`src/rtl/imem_pkg.sv`:
```
// Shared constants and grant-select type for the instruction memory arbiter.
package imem_pkg;

    localparam int WORD_BYTES = 4;
    localparam int ADDR_W     = 32;
    localparam int DATA_W     = 32;

    typedef enum logic [1:0] {
        NONE   = 2'd0,
        FETCH  = 2'd1,
        LOADER = 2'd2
    } gnt_sel_t;

endpackage

```
`src/rtl/imem_rr_pick.sv`:
```
// Two-way round-robin winner select with a loader lock override.
module imem_rr_pick
    import imem_pkg::*;
(
    input  logic     f_req,
    input  logic     l_req,
    input  gnt_sel_t last_gnt,
    input  logic     lock,
    output gnt_sel_t sel
);

    // On contention the side that did not win last takes the slot, unless the loader lock holds it.
    always_comb begin
        sel = NONE;
        if (f_req && l_req) begin
            if (lock || (last_gnt == FETCH)) begin
                sel = LOADER;
            end else begin
                sel = FETCH;
            end
        end else if (f_req) begin
            sel = FETCH;
        end else if (l_req) begin
            sel = LOADER;
        end
    end

endmodule

```
`src/rtl/imem_arbiter.sv`:
```
// Single-port instruction memory arbiter between CPU fetch and a loader/debug port,
// with combinational grants and registered one-cycle-latency responses.
module imem_arbiter
    import imem_pkg::*;
#(
    parameter int DEPTH    = 32,
    parameter int MAX_LOCK = 8
) (
    input  logic              clk_i,
    input  logic              rst_i,
    input  logic              f_req_i,
    input  logic [ADDR_W-1:0] f_addr_i,
    output logic              f_gnt_o,
    output logic              f_rvalid_o,
    output logic [DATA_W-1:0] f_rdata_o,
    output logic              f_err_o,
    input  logic              l_req_i,
    input  logic              l_we_i,
    input  logic [ADDR_W-1:0] l_addr_i,
    input  logic [DATA_W-1:0] l_wdata_i,
    input  logic              l_lock_i,
    output logic              l_gnt_o,
    output logic              l_rvalid_o,
    output logic [DATA_W-1:0] l_rdata_o,
    output logic              l_err_o,
    output logic [ADDR_W-1:0] mem_addr_o,
    output logic              mem_we_o,
    output logic [DATA_W-1:0] mem_wdata_o,
    input  logic [DATA_W-1:0] mem_rdata_i
);

    localparam int OFF_W = $clog2(WORD_BYTES);
    localparam int CNT_W = (MAX_LOCK < 1) ? 1 : $clog2(MAX_LOCK + 1);

    gnt_sel_t         last_gnt;
    gnt_sel_t         sel;
    logic [CNT_W-1:0] lock_cnt;
    logic             lock_in_force;
    logic             f_acc_err;
    logic             l_acc_err;

    function automatic logic addr_err(input logic [ADDR_W-1:0] addr);
        return (addr[OFF_W-1:0] != '0) || ((addr >> OFF_W) >= ADDR_W'(DEPTH));
    endfunction

    assign f_acc_err     = addr_err(f_addr_i);
    assign l_acc_err     = addr_err(l_addr_i);
    assign lock_in_force = l_lock_i && l_req_i && (last_gnt == LOADER)
                           && (lock_cnt < CNT_W'(MAX_LOCK));

    imem_rr_pick u_pick (
        .f_req    (f_req_i),
        .l_req    (l_req_i),
        .last_gnt (last_gnt),
        .lock     (lock_in_force),
        .sel      (sel)
    );

    assign f_gnt_o = (sel == FETCH);
    assign l_gnt_o = (sel == LOADER);

    // Memory bus follows the winner; erroneous loader writes never reach the array.
    always_comb begin
        mem_addr_o  = '0;
        mem_we_o    = 1'b0;
        mem_wdata_o = '0;
        case (sel)
            FETCH: begin
                mem_addr_o = f_addr_i;
            end
            LOADER: begin
                mem_addr_o  = l_addr_i;
                mem_we_o    = l_we_i && !l_acc_err;
                mem_wdata_o = l_wdata_i;
            end
            default: ;
        endcase
    end

    always_ff @(posedge clk_i or posedge rst_i) begin
        if (rst_i) begin
            last_gnt <= LOADER;
            lock_cnt <= '0;
        end else begin
            if (sel != NONE) begin
                last_gnt <= sel;
            end
            if ((sel == FETCH) || !l_lock_i) begin
                lock_cnt <= '0;
            end else if ((sel == LOADER) && f_req_i && (lock_cnt != CNT_W'(MAX_LOCK))) begin
                lock_cnt <= lock_cnt + CNT_W'(1);
            end
        end
    end

    // rvalid pulses for one cycle; rdata/err hold until that side's next response.
    always_ff @(posedge clk_i or posedge rst_i) begin
        if (rst_i) begin
            f_rvalid_o <= 1'b0;
            f_rdata_o  <= '0;
            f_err_o    <= 1'b0;
            l_rvalid_o <= 1'b0;
            l_rdata_o  <= '0;
            l_err_o    <= 1'b0;
        end else begin
            f_rvalid_o <= f_gnt_o;
            l_rvalid_o <= l_gnt_o;
            if (f_gnt_o) begin
                f_rdata_o <= f_acc_err ? '0 : mem_rdata_i;
                f_err_o   <= f_acc_err;
            end
            if (l_gnt_o) begin
                l_rdata_o <= (l_acc_err || l_we_i) ? '0 : mem_rdata_i;
                l_err_o   <= l_acc_err;
            end
        end
    end

endmodule

```
`config.mk`:
```
export PLATFORM = ihp-sg13g2
export DESIGN_NAME = imem_arbiter
export DESIGN_NICKNAME = d
export VERILOG_FILES = /design/src/rtl/imem_pkg.sv /design/src/rtl/imem_rr_pick.sv /design/src/rtl/imem_arbiter.sv
export SDC_FILE = /design/constraint.sdc
export NUM_CORES = 1
export LEC_CHECK = 0
export BUFFER_PORTS_ARGS = -buffer_cell sg13g2_buf_4
export CAP_MARGIN = 10
export CELL_PAD_IN_SITES_DETAIL_PLACEMENT = 0
export CELL_PAD_IN_SITES_GLOBAL_PLACEMENT = 1
export CORE_MARGIN = 20
export CORE_UTILIZATION = 32
export DETAILED_ROUTE_END_ITERATION = 7
export PLACE_DENSITY = 0.87
export SLEW_MARGIN = 25
export SYNTH_ARGS = -nofsm -noshare
export SYNTH_HDL_FRONTEND = slang
export SYNTH_HIERARCHICAL = 1
export SYNTH_SLANG_ARGS = --single-unit
export TNS_END_PERCENT = 1
```
`constraint.sdc`:
```
create_clock -name clk_i -period 1.7 [get_ports clk_i]
set_input_delay 0 -clock clk_i [delete_from_list [all_inputs] [get_ports clk_i]]
set_output_delay 0 -clock clk_i [all_outputs]
set_load 0.02 [all_outputs]
```
# --- After elaboration in Yosys (flattened, before gate mapping) ---
# Index checks and enable logic that the tools add are counted.
totals:
  register_bits: 74
  input_bits: 134
  word_cells: 46
op_classes:
  addsub: 1
  magnitude_cmp: 3
  n_eq_ne: 5
  muxes: 11
  n_reduce_logical: 18
op_table:
  columns: ["op", "count"]
  rows:
  - ["32-bit 2-to-1 mux", 3]
  - ["32-bit one-hot mux with 2 select lines", 1]
  - ["30-bit by 6-bit greater-or-equal comparator with 1-bit output, second input constant", 2]
  - ["2-bit 2-to-1 mux", 4]
  - ["4-bit 2-to-1 mux", 2]
  - ["2-bit nonzero test", 4]
  - ["1-bit logical AND", 7]
  - ["1-bit logical OR", 5]
  - ["4-bit by 1-bit adder with 4-bit output, second input constant", 1]
  - ["2-bit by 1-bit equality test with 1-bit output, second input constant", 2]
  - ["2-bit equality test, second input constant", 2]
  - ["4-bit < comparator, second input constant", 1]
  - ["4-bit != test, second input constant", 1]
  - ["1-bit zero test", 2]
  - ["1-bit 2-to-1 mux", 1]

# --- Longest topological paths before layout ---
# Gate-level depths: netlist of the first run.
depth:
  ltp_word: 11
  ltp_mapped: 13

# --- By module ---
# Netlist of the first run, hierarchy kept.
by_module_without_submodules:
  columns: ["module", "instances", "cells_each", "area_per_inst_um2", "seq_area_each_um2"]
  rows:
  - ["imem_arbiter", 1, 410, 6481.6, 3625.2]
  - ["imem_rr_pick", 1, 6, 58.1, 0.0]

# --- Least setup slack after synthesis of the first run ---
# Ideal clock, no wire load.
synth_timing:
  path_type: "register -> register"
  startpoint: "register lock_cnt[3]"
  endpoint: "register l_rdata_o[0]"
  setup_ps: 126
  arrival_time_ps: 1289
  required_ps: 1574
  setup_slack_ps: 285
  stages_incl_launch_ff: 13
  path_buffers: 2
  path_cell_list: "dfrbpq_1 inv_1 nand4_1 nor2_1 nor2b_2 a21oi_1 nand2_2 inv_4 and4_1 nand4_1 buf_4 buf_8 o21ai_1"
synth_between:
  elab_chain_len: 6
synth_lines:
  columns: ["item", "line", "source"]
  rows:
  - ["start, declared", "imem_arbiter.sv:37", "logic [CNT_W-1:0] lock_cnt;"]
  - ["start signal, assigned", "imem_arbiter.sv:91", "lock_cnt <= lock_cnt + CNT_W'(1);"]
  - ["4-bit < comparator", "imem_arbiter.sv:49", "&& (lock_cnt < CNT_W'(MAX_LOCK));"]
  - ["1-bit logical AND", "imem_arbiter.sv:49", null]
  - ["named net lock_in_force", "imem_arbiter.sv:38", "logic lock_in_force;"]
  - ["1-bit logical OR", "imem_rr_pick.sv:16", "if (lock || (last_gnt == FETCH)) begin"]
  - ["2-bit 2-to-1 mux", "imem_rr_pick.sv:16", null]
  - ["2-bit 2-to-1 mux", "imem_rr_pick.sv:15", "if (f_req && l_req) begin"]
  - ["named net sel[1]", "imem_arbiter.sv:36", "gnt_sel_t sel;"]
  - ["2-bit equality test", "imem_arbiter.sv:60", "assign l_gnt_o = (sel == LOADER);"]
  - ["end signal, assigned", "imem_arbiter.sv:113", "l_rdata_o <= (l_acc_err || l_we_i) ? '0 : mem_rdata_i;"]
  - ["end, declared", "imem_arbiter.sv:24", "output logic [DATA_W-1:0] l_rdata_o,"]
# The timed path passes the listed nets, and every way through them passes these cells.
# A chain may end at the register's enable or synchronous reset.

# --- Worst setup path after layout of the first run ---
layout_timing:
  startpoint: "register last_gnt[0]"
  endpoint: "register lock_cnt[0]"
layout_between:
  elab_chain_len: 10
layout_lines:
  columns: ["item", "line", "source"]
  rows:
  - ["start, declared", "imem_arbiter.sv:35", "gnt_sel_t last_gnt;"]
  - ["start signal, assigned", "imem_arbiter.sv:86", "last_gnt <= sel;"]
  - ["2-bit equality test *", "imem_arbiter.sv:48", "assign lock_in_force = l_lock_i && l_req_i && (last_gnt == LOADER)"]
  - ["1-bit logical AND *", "imem_arbiter.sv:48", null]
  - ["1-bit logical AND *", "imem_arbiter.sv:49", null]
  - ["named net lock_in_force", "imem_arbiter.sv:38", null]
  - ["1-bit logical OR *", "imem_rr_pick.sv:16", null]
  - ["2-bit 2-to-1 mux *", "imem_rr_pick.sv:16", null]
  - ["2-bit 2-to-1 mux *", "imem_rr_pick.sv:15", null]
  - ["named net sel[0]", "imem_arbiter.sv:36", null]
  - ["2-bit equality test", "imem_arbiter.sv:90", "end else if ((sel == LOADER) && f_req_i && (lock_cnt != CNT_W'(MAX_LOCK))) begin"]
  - ["1-bit logical AND (2 in series)", "imem_arbiter.sv:90", null]
  - ["2-bit nonzero test (no source line)", null, null]
# Mark *: on every way through the listed nets, which the timed path passes. The rest lies on a longest branch.

==> flow_summary.ini, run 1 <==
[synth]
synthFlopType = dfrbpq_1
synth_area_per_cell_um2 = 15.7
yosys-top-cells-count = dfrbpq_1 (74), inv_1 (71), nand2_1 (67)
syn_area_um2 = 6540
yosysUniqueCellTypes = 30
syn_inst = 416
yosys.area.top_type = dfrbpq_1
synth_top_area_frac = 0.554
yosysWarnings = 4
seq_area_frac_synth = 0.554
synth_seq_cells = 74
synth_fp_nets = 550
synth.top_cells.by_area = dfrbpq_1 (55%), o21ai_1 (9.0%), nand2_1 (7.4%), inv_1 (5.9%), a22oi_1 (5.5%)
yosysMostFrequentCell = dfrbpq_1

[drt]
post_drt_wl_per_cell_um = 31.4
wirelength_mm = 24.3
drcViolationCount = 0
dr.first_iter.drc_count = 137
wl_metal4_um = 259
vias = 4077
drtPass1Iterations = 5
drt.antenna.violating_nets = 0
vias_per_cell = 5.25
drt-metal2-wl_mm = 11.8
route.metal3.wl_mm = 12.3

[cells_and_area]
final_cells = 776
layout-drive-gt1-share = 0.405
final_nets = 906
diodes = 0
final_design_area_no_fill_um2 = 12200
synthToLayoutAreaGrowth_pct = 86.0

[timing]
worst_pin_slew_ps = 246
finalClockSkew_ps = 3.07
finalSetupViolations = 0
period_needed_ps = 1650
drv_slew = 0
hold_viol = 0
drv_fanout = 1
rsz0062_at_grt = true
fin_tns_setup_ps = 0
relSlewSlack = 0.902
fmax_mhz = 604
fin_crit_sh = 0.973

[critical_path]
endpoint_kind = register
crit_arrival_ps = 1830
crit_cells = 13
cp_slowest_cell = dlygate4sd3_1
cp-start-kind = register
cpLargestDelayFamily = buffers and inverters
critPathRequiredTime_ps = 1870
crit_top_cell = inv_2
path_buf_inv = 5
cp_slowest_stage_delay_ps = 370
crit_chain = inv_2, nand4_1, nor2_1, nor2b_2, a21o_1, inv_2, nand2_2, inv_4, buf_2, nand2_1, or3_1, a21oi_1, dlygate4sd3_1
crit_path_max_fanout = 6
critPathKind = reg -> reg
rr_worst_depth = 13

[clocking]
cts_tree = built
cts_max_level = 4
clock-sinks = 74
cts-buffers-inserted = 17
clk_latency_ps = 290
cts_buffer_depth = 2
clockRootBuffer = buf_8
clk_pin_slew_worst_paths_ps = 30

[grt]
grt_pass1_vias = 4439
antenna_found_initial = 0
grt_first_pass_wirelength_mm = 35.1
grt_usage = 0.0962
gr-total-overflow = 0
grt_max_degree = 17

[pwr]
comb_power_share = 0.171
internal_power_w = 0.00426
peakVddDrop_mv = 9.87
p_switching_w = 0.00102
p_clk_frac = 0.379
power_frac_seq = 0.450
switching_share = 0.193
p_per_area_nw_per_um2 = 434
leakage_nw = 622
p_total_w = 0.00528

[floorplanning]
initial_core_util = 0.328
die_y_um = 183
pin_count = 269
die_x_um = 183
std_cell_rows = 37
taps = 0
core_um2 = 19900
die_area_um2 = 33500

[flow_run]
max_cap_viol_count = 0

[placement]
dp_hpwl_mm = 20.3
port_buffers = 268
place.gp.congestion = 0.687
dp.cells = 712
place_area_um2 = 10600

[outcome]
status = complete, but fails checks
violations = max-fanout violations

[min_path]
min_path_type = in -> async
==> registers in the layout, indices dropped and copies added (netlist names) <==
register,count
l_err_o,1
l_rvalid_o,1
f_err_o,1
l_rdata_o,32
f_rvalid_o,1
f_rdata_o,32
last_gnt,2
lock_cnt,4
==> worst register-to-register path, stage delays in order (launching register included) <==
cell           delay [ps]
dfrbpq_2              190
inv_2                  40
nand4_1               100
nor2_1                100
nor2b_2                50
a21o_1                130
inv_2                  50
nand2_2                70
inv_4                  50
buf_2                 100
nand2_1                70
or3_1                 150
a21oi_1                70
dlygate4sd3_1         370
==> layer usage <==
layer / vias to the layer above / global-route usage / share of wire
Metal1: 2136 / - / -
Metal2: 1880 / 0.223 / 0.48
Metal3: 61 / 0.168 / 0.50
Metal4: 0 / 0 / 0.011
Metal5: - / 0 / 0
==> cells by family after synthesis <==
group,synth area share
AOI/OAI and AO/OA,0.151
DFF,0.554
xor gates and xnor gates,0.00666
buffers and inverters,0.105
and+or+nand+nor,0.183
==> path summary, 6_finish.rpt <==
kind / endpoint / start / slack (ps)
worst min register to register: f_rdata_o[17] / f_rdata_o[17] / 280
worst max register to register: lock_cnt[0] / last_gnt[0] / 50
min in group clk_i: l_err_o / l_addr_i[17] / 50
worst min-delay path: f_rdata_o[24] / rst_i / 40
max in group asynchronous: f_rdata_o[9] / rst_i / 1080
worst max-delay path: lock_cnt[0] / last_gnt[0] / 50
==> metrics by stage <==
step | setup WS [ps] | hold WS [ps] | util
5_1_grt | -25.8 | 58.2 | 0.610
3_3_place_gp | 86.0 | 196 | 0.530
6_report | 45.2 | 43.5 | 0.610
3_5_place_dp | -1.50 | 195 | 0.530
4_1_cts | 10.3 | 31.7 | 0.602
2_1_floorplan | 204 | 95.5 | -
==> power groups by stage <==
stage               sequential (W)  combinational (W)  clock (W)
floorplan                  0.00240           0.000309          0
global placement           0.00239           0.000775          0
detailed placement         0.00239           0.000787          0
CTS                        0.00237           0.000863    0.00202
global route               0.00238           0.000956    0.00208
finish                     0.00237           0.000902    0.00200
==> layout make-up <==
class	count	area [µm²]
Clock buffer	17	749
Clock inverter	6	32.7
Fill cell	1007	7770
Inverter	74	417
Multi-Input combinational cell	243	2240
Sequential cell	74	3630
Timing Repair Buffer	362	5090
==> cells in the final DEF (no fill, tap or decap), types with 4 or more instances in the layout <==
cell / count
o21ai_1: 65
nand4_1: 5
nor4_1: 11
buf_16: 16
and2_1: 36
buf_8: 11
nor2_1: 4
inv_1: 76
dfrbpq_1: 73
buf_4: 271
buf_1: 39
nand2_1: 67
buf_2: 6
dlygate4sd3_1: 36
a22oi_1: 33
==> repair_timing <==
action,in CTS,in global routing
gates cloned,0,0
setup buffers,0,5
hold endpoints to repair,69,0
setup endpoints to repair,43,78
gates resized for setup,15,20
hold buffers,36,0
pin swaps,0,5
(Power assumes the default switching activity.)
==> run 2: changes to the inputs <==
--- a/config.mk
+++ b/config.mk
@@ -5,7 +5,7 @@
 export SDC_FILE = /design/constraint.sdc
 export NUM_CORES = 1
 export LEC_CHECK = 0
-export BUFFER_PORTS_ARGS = -buffer_cell sg13g2_buf_4
+export BUFFER_PORTS_ARGS = -buffer_cell sg13g2_buf_2
 export CAP_MARGIN = 10
 export CELL_PAD_IN_SITES_DETAIL_PLACEMENT = 0
 export CELL_PAD_IN_SITES_GLOBAL_PLACEMENT = 1
==> run 2 against run 1 <==
Compared with the run above: the flow still finishes with violations (max-fanout violations); first-iteration DRC count increased by 47%; worst setup slack improved by 5.0 ps; critical path depth increased by 1; core utilization decreased by 7.2 points; register-to-register slack about the same; sequential power about the same; cell count increased by 1.3%; via count increased by 2.7%; global-route usage decreased by 0.53 points; hold slack got worse by 24 ps; power decreased by 3.2%; final area decreased by 12%.
==> flow_summary.ini, run 2 (synthesized netlist as in run 1, its figures left out) <==
[critical_path]
path_buf_inv = 6
cp-start-kind = register
critPathKind = reg -> reg
r2r-end = l_rdata_o[3]
rr_startpoint = last_gnt[0]
cp_slowest_stage_delay_ps = 190
crit_chain = inv_2, nand4_1, nor2_1, nor2b_2, a21o_1, inv_2, nand2_2, inv_4, and4_1, nand4_1, buf_2, buf_1, buf_1, o21ai_1
crit_arrival_ps = 1810
endpoint_kind = register
critPathRequiredTime_ps = 1860
rr_worst_depth = 14
ff2ff_setup_slack_ps = 50
crit_path_max_fanout = 4
cpLargestDelayFamily = simple AND/OR/NAND/NOR gates
cp_slowest_cell = dfrbpq_2

[floorplanning]
core_um2 = 19900
die_area_um2 = 33500
taps = 0
pin_count = 269
initial_core_util = 0.328
std_cell_rows = 37
die_y_um = 183
die_x_um = 183

[placement]
dp_hpwl_mm = 19.3
place_area_um2 = 9080
port_buffers = 268
place.gp.congestion = 0.693
dp.cells = 708
pre_cts_slack_ps = -19.1

[clocking]
clockRootBuffer = buf_8
clock-sinks = 74
cts_buffer_depth = 2
cts_max_level = 4
cts_tree = built
cts-buffers-inserted = 17
clk_pin_slew_worst_paths_ps = 30
clk_latency_ps = 290

[timing]
fin_ws_ps = 50.2
period_needed_ps = 1650
relSlewSlack = 0.909
hold_ws_ps = 19.2
hold_viol = 0
finalSetupViolations = 0
fmax_mhz = 606
drv_slew = 0
fin_crit_sh = 0.970
finalClockSkew_ps = 6.77
worst_pin_slew_ps = 229
drv_fanout = 1
fin_tns_setup_ps = 0

[cells_and_area]
final_cells = 786
layout-drive-gt1-share = 0.403
final_nets = 916
final_common_cell = buf_2
diodes = 0
final_design_area_no_fill_um2 = 10700
top_regs = f_rdata_o (32), l_rdata_o (32), lock_cnt (4)
regArea_um2 = 3630
multi_input_comb_area_um2 = 2240
synthToLayoutAreaGrowth_pct = 64.0
fill_cells = 1116
layout_common_cells = buf_2 (275), inv_1 (75), dfrbpq_1 (73)

[drt]
wirelength_mm = 23.3
post_drt_wl_per_cell_um = 29.7
vias_per_cell = 5.33
dr.first_iter.drc_count = 202
drt.antenna.violating_nets = 0
drcViolationCount = 0
drtPass1Iterations = 4
vias = 4187

[pwr]
p_per_area_nw_per_um2 = 476
peakVddDrop_mv = 4.99
leakage_nw = 663

[min_path]
min_path_type = in -> async

[grt]
grt_pass1_vias = 4350
antenna_found_initial = 0
grt_max_degree = 17
gr-total-overflow = 0
grt_first_pass_wirelength_mm = 33.4
grt_usage = 0.0909

[outcome]
status = complete, but fails checks
violations = max-fanout violations

[flow_run]
max_cap_viol_count = 0
==> run 2: cell types whose count changed in the layout (fill, tap and decap cells not counted) <==
cell / previous run / this run
buf_8: 11 / 5
inv_2: 2 / 3
buf_4: 271 / 10
dlygate4sd3_1: 36 / 35
buf_2: 6 / 275
inv_1: 76 / 75
buf_1: 39 / 48
==> run 2: final cells by class <==
type / instances / share of cell area
sequential: 74 / 0.338
multi-input combinational: 243 / 0.209
clock inverter: 6 / 0.00305
inverter: 74 / 0.0391
clock buffer: 17 / 0.0699
timing repair buffer: 372 / 0.341
==> run 2: what timing repair did <==
item,in CTS,in global routing
endpoints found under the setup margin,62,80
endpoints found under the hold margin,70,0
pin swaps,1,7
setup buffers,1,19
hold buffers,35,0
gates resized for setup,14,22
==> run 2: stage by stage <==
| stage | total power (W) | util |
|---|---|---|
| floorplan | 0.00271 | - |
| global route | 0.00526 | 0.538 |
| global placement | 0.00302 | 0.455 |
| detailed placement | 0.00303 | 0.455 |
| finish | 0.00511 | 0.538 |
| CTS | 0.00511 | 0.525 |
==> run 2: power by group <==
| group | total (W) | switching (W) | internal (W) |
|---|---|---|---|
| sequential | 0.00237 | 0.00000498 | 0.00237 |
| clock | 0.00199 | 0.000578 | 0.00142 |
| combinational | 0.000741 | 0.000410 | 0.000331 |
| total | 0.00511 | 0.000993 | 0.00412 |
==> run 2: how the worst max path moves through the flow <==
| stage | slack, ps | start | cells after the start | to |
|---|---|---|---|---|
| 6_report | 50 | last_gnt[0] | 14 | l_rdata_o[3] |
| 5_1_grt | -40 | last_gnt[0] | 14 | l_rdata_o[3] |
| 4_1_cts | 1 | lock_cnt[3] | 14 | mem_addr_o[31] |
| 3_5_place_dp | -20 | lock_cnt[3] | 12 | l_rdata_o[8] |
| 3_3_place_gp | 60 | lock_cnt[3] | 12 | l_rdata_o[29] |
| 2_1_floorplan | 200 | rst_i | 1 | f_err_o |
==> run 2: worst reg2reg max path: stages (launching register included) <==
cell      delay [ps]
dfrbpq_2         190
inv_2             40
nand4_1          110
nor2_1           110
nor2b_2           60
a21o_1           140
inv_2             50
nand2_2           70
inv_4             50
and4_1           170
nand4_1          150
buf_2            140
buf_1             80
buf_1             70
o21ai_1          100
==> run 2: layer usage <==
layer	GRT usage	wire, µm
Metal2	0.211	11400
Metal4	0	304
Metal5	0	0
Metal3	0.159	11600
==> run 3: changes to the inputs <==
--- a/config.mk
+++ b/config.mk
@@ -10,9 +10,9 @@
 export CELL_PAD_IN_SITES_DETAIL_PLACEMENT = 0
 export CELL_PAD_IN_SITES_GLOBAL_PLACEMENT = 1
 export CORE_MARGIN = 20
-export CORE_UTILIZATION = 32
+export CORE_UTILIZATION = 29
 export DETAILED_ROUTE_END_ITERATION = 7
-export PLACE_DENSITY = 0.87
+export PLACE_DENSITY = 0.84
 export SLEW_MARGIN = 25
 export SYNTH_ARGS = -nofsm -noshare
 export SYNTH_HDL_FRONTEND = slang
==> constraint.sdc (replaced) <==
create_clock -name clk_i -period 1.5 [get_ports clk_i]
set_input_delay 0 -clock clk_i [delete_from_list [all_inputs] [get_ports clk_i]]
set_output_delay 0 -clock clk_i [all_outputs]
set_load 0.02 [all_outputs]
==> run 3 against run 2 <==
Compared with the run above: the flow finishes with violations (max-fanout violations, negative setup slack); count of clock-buffer cells in the layout is the same; core utilization shrank 2.9 points; first-iteration DRC count grew 7.9%; non-clock buffer count shrank 5; clock power grew 14%; critical path type is now reg -> out; largest power group unchanged.
==> flow_summary.ini, run 3 (synthesized netlist as in run 1, its figures left out) <==
[drt]
drtPass1Iterations = 5
dr.first_iter.drc_count = 218
drt.antenna.violating_nets = 0
wl_metal4_um = 821
drcViolationCount = 0
post_drt_wl_per_cell_um = 31.0
route.metal3.wl_mm = 12.5
vias = 4206
vias_per_cell = 5.39
wirelength_mm = 24.2
drt-metal2-wl_mm = 10.9

[timing]
hold_viol = 0
drv_fanout = 1
rsz0062_at_grt = true
worst_pin_slew_ps = 242
fmax_mhz = 659
fin_ws_ps = -17.9
relSlewSlack = 0.904
drv_slew = 0
finalClockSkew_ps = 2.51
period_needed_ps = 1520
finalSetupViolations = 3
fin_crit_sh = 1.01

[clocking]
clockRootBuffer = buf_8
cts_max_level = 4
clock-sinks = 74
clk_pin_slew_worst_paths_ps = 30
clk_latency_ps = 290
cts-buffers-inserted = 17
cts_tree = built
cts_buffer_depth = 2

[pwr]
internal_power_w = 0.00480
p_per_area_nw_per_um2 = 530
peakVddDrop_mv = 5.15
p_clk_frac = 0.380
p_switching_w = 0.00116
leakage_nw = 795
switching_share = 0.195
power_frac_seq = 0.451
comb_power_share = 0.168

[floorplanning]
core_um2 = 22100
die_y_um = 190
std_cell_rows = 39
initial_core_util = 0.296
pin_count = 269
die_x_um = 190
die_area_um2 = 36200
taps = 0

[cells_and_area]
final_nets = 911
final_util = 0.509
layout-drive-gt1-share = 0.431
top_regs = f_rdata_o (32), l_rdata_o (32), lock_cnt (4)
synthToLayoutAreaGrowth_pct = 71.9
final_common_cell = buf_2
diodes = 0
layout_common_cells = buf_2 (269), inv_1 (76), dfrbpq_1 (73)
final_design_area_no_fill_um2 = 11200

[critical_path]
crit_arrival_ps = 1520
ff2ff_setup_slack_ps = -10
crit_path_max_fanout = 6
endpoint_kind = output pin
cp-start-kind = register
critPathRequiredTime_ps = 1500
critPathKind = reg -> out

[grt]
grt_pass1_vias = 4503
gr-total-overflow = 0
grt_usage = 0.0861
grt_first_pass_wirelength_mm = 34.2
antenna_found_initial = 0
grt_max_degree = 17

[placement]
place_area_um2 = 9170
place.gp.congestion = 0.699
port_buffers = 268
dp_hpwl_mm = 19.8
pre_cts_slack_ps = -52.6

[min_path]
min_path_type = in -> reg

[outcome]
status = complete, but fails checks
violations = max-fanout violations, negative setup slack

[flow_run]
max_cap_viol_count = 0
-- run 3: cell types whose count changed in the layout (fill, tap and decap cells not counted), sizes merged --
cell | previous run | this run
dlygate4sd3 | 35 | 34
buf | 354 | 350
-- run 3: worst paths after layout --
check                               from             end  cells after the start
max                          last_gnt[0]  mem_addr_o[13]                     14
min                         l_addr_i[17]         l_err_o                      4
max reg2reg                  last_gnt[0]   l_rdata_o[21]                     13
min reg2reg                f_rdata_o[22]   f_rdata_o[22]                      2
max in group asynchronous          rst_i   l_rdata_o[24]                      4
min in group asynchronous          rst_i    f_rdata_o[7]                      3
-- run 3: per-layer routing --
| metal | track usage | share of wire | up-vias |
|---|---|---|---|
| Metal1 | - | - | 2147 |
| Metal2 | 0.187 | 0.45 | 1924 |
| Metal3 | 0.159 | 0.52 | 135 |
| Metal4 | 0.00111 | 0.034 | 0 |
| Metal5 | 0 | 0 | - |
-- run 3: repair_timing --
item,CTS,global route
setup endpoints to repair,113,130
hold buffers,34,0
pin swaps,9,18
setup buffers,2,4
resized for setup,46,40
hold endpoints to repair,68,0
-- run 3: power by group through the flow --
stage                     Sequential, W  Combinational, W  Clock (W)
final                           0.00269           0.00100    0.00227
after global routing            0.00269           0.00106    0.00239
after CTS                       0.00269          0.000882    0.00230
after detailed placement        0.00271          0.000738          0
after global placement          0.00271          0.000728          0
after floorplan                 0.00272          0.000350          0
-- run 3: critical path, cell delays in order (launching register included) --
cell	delay [ps]
dfrbpq_2	190
inv_2	40
nand4_1	100
nor2_1	90
nor2b_2	50
a21o_1	130
inv_2	50
nand2_2	70
inv_4	40
buf_16	80
buf_8	80
buf_8	70
a22oi_1	60
inv_1	80
buf_8	90
-- run 3: area by class of cell --
| type | instances | area, µm² |
|---|---|---|
| Fill cell | 1202 | 10800 |
| Timing Repair Buffer | 367 | 4170 |
| Sequential cell | 74 | 3630 |
| Multi-Input combinational cell | 243 | 2240 |
| Clock buffer | 17 | 749 |
| Inverter | 74 | 417 |
| Clock inverter | 6 | 32.7 |
-- run 3: metrics by stage --
stage / power [W] / cells / setup TNS, ps / hold WS, ps
2_1_floorplan: 0.00307 / 416 / 0 / 95.5
3_3_place_gp: 0.00344 / 718 / 0 / 196
3_5_place_dp: 0.00345 / 718 / -1640 / 195
4_1_cts: 0.00587 / 777 / -389 / 40.6
5_1_grt: 0.00614 / 781 / -8060 / 59.2
6_report: 0.00596 / 781 / -28.3 / 50.5
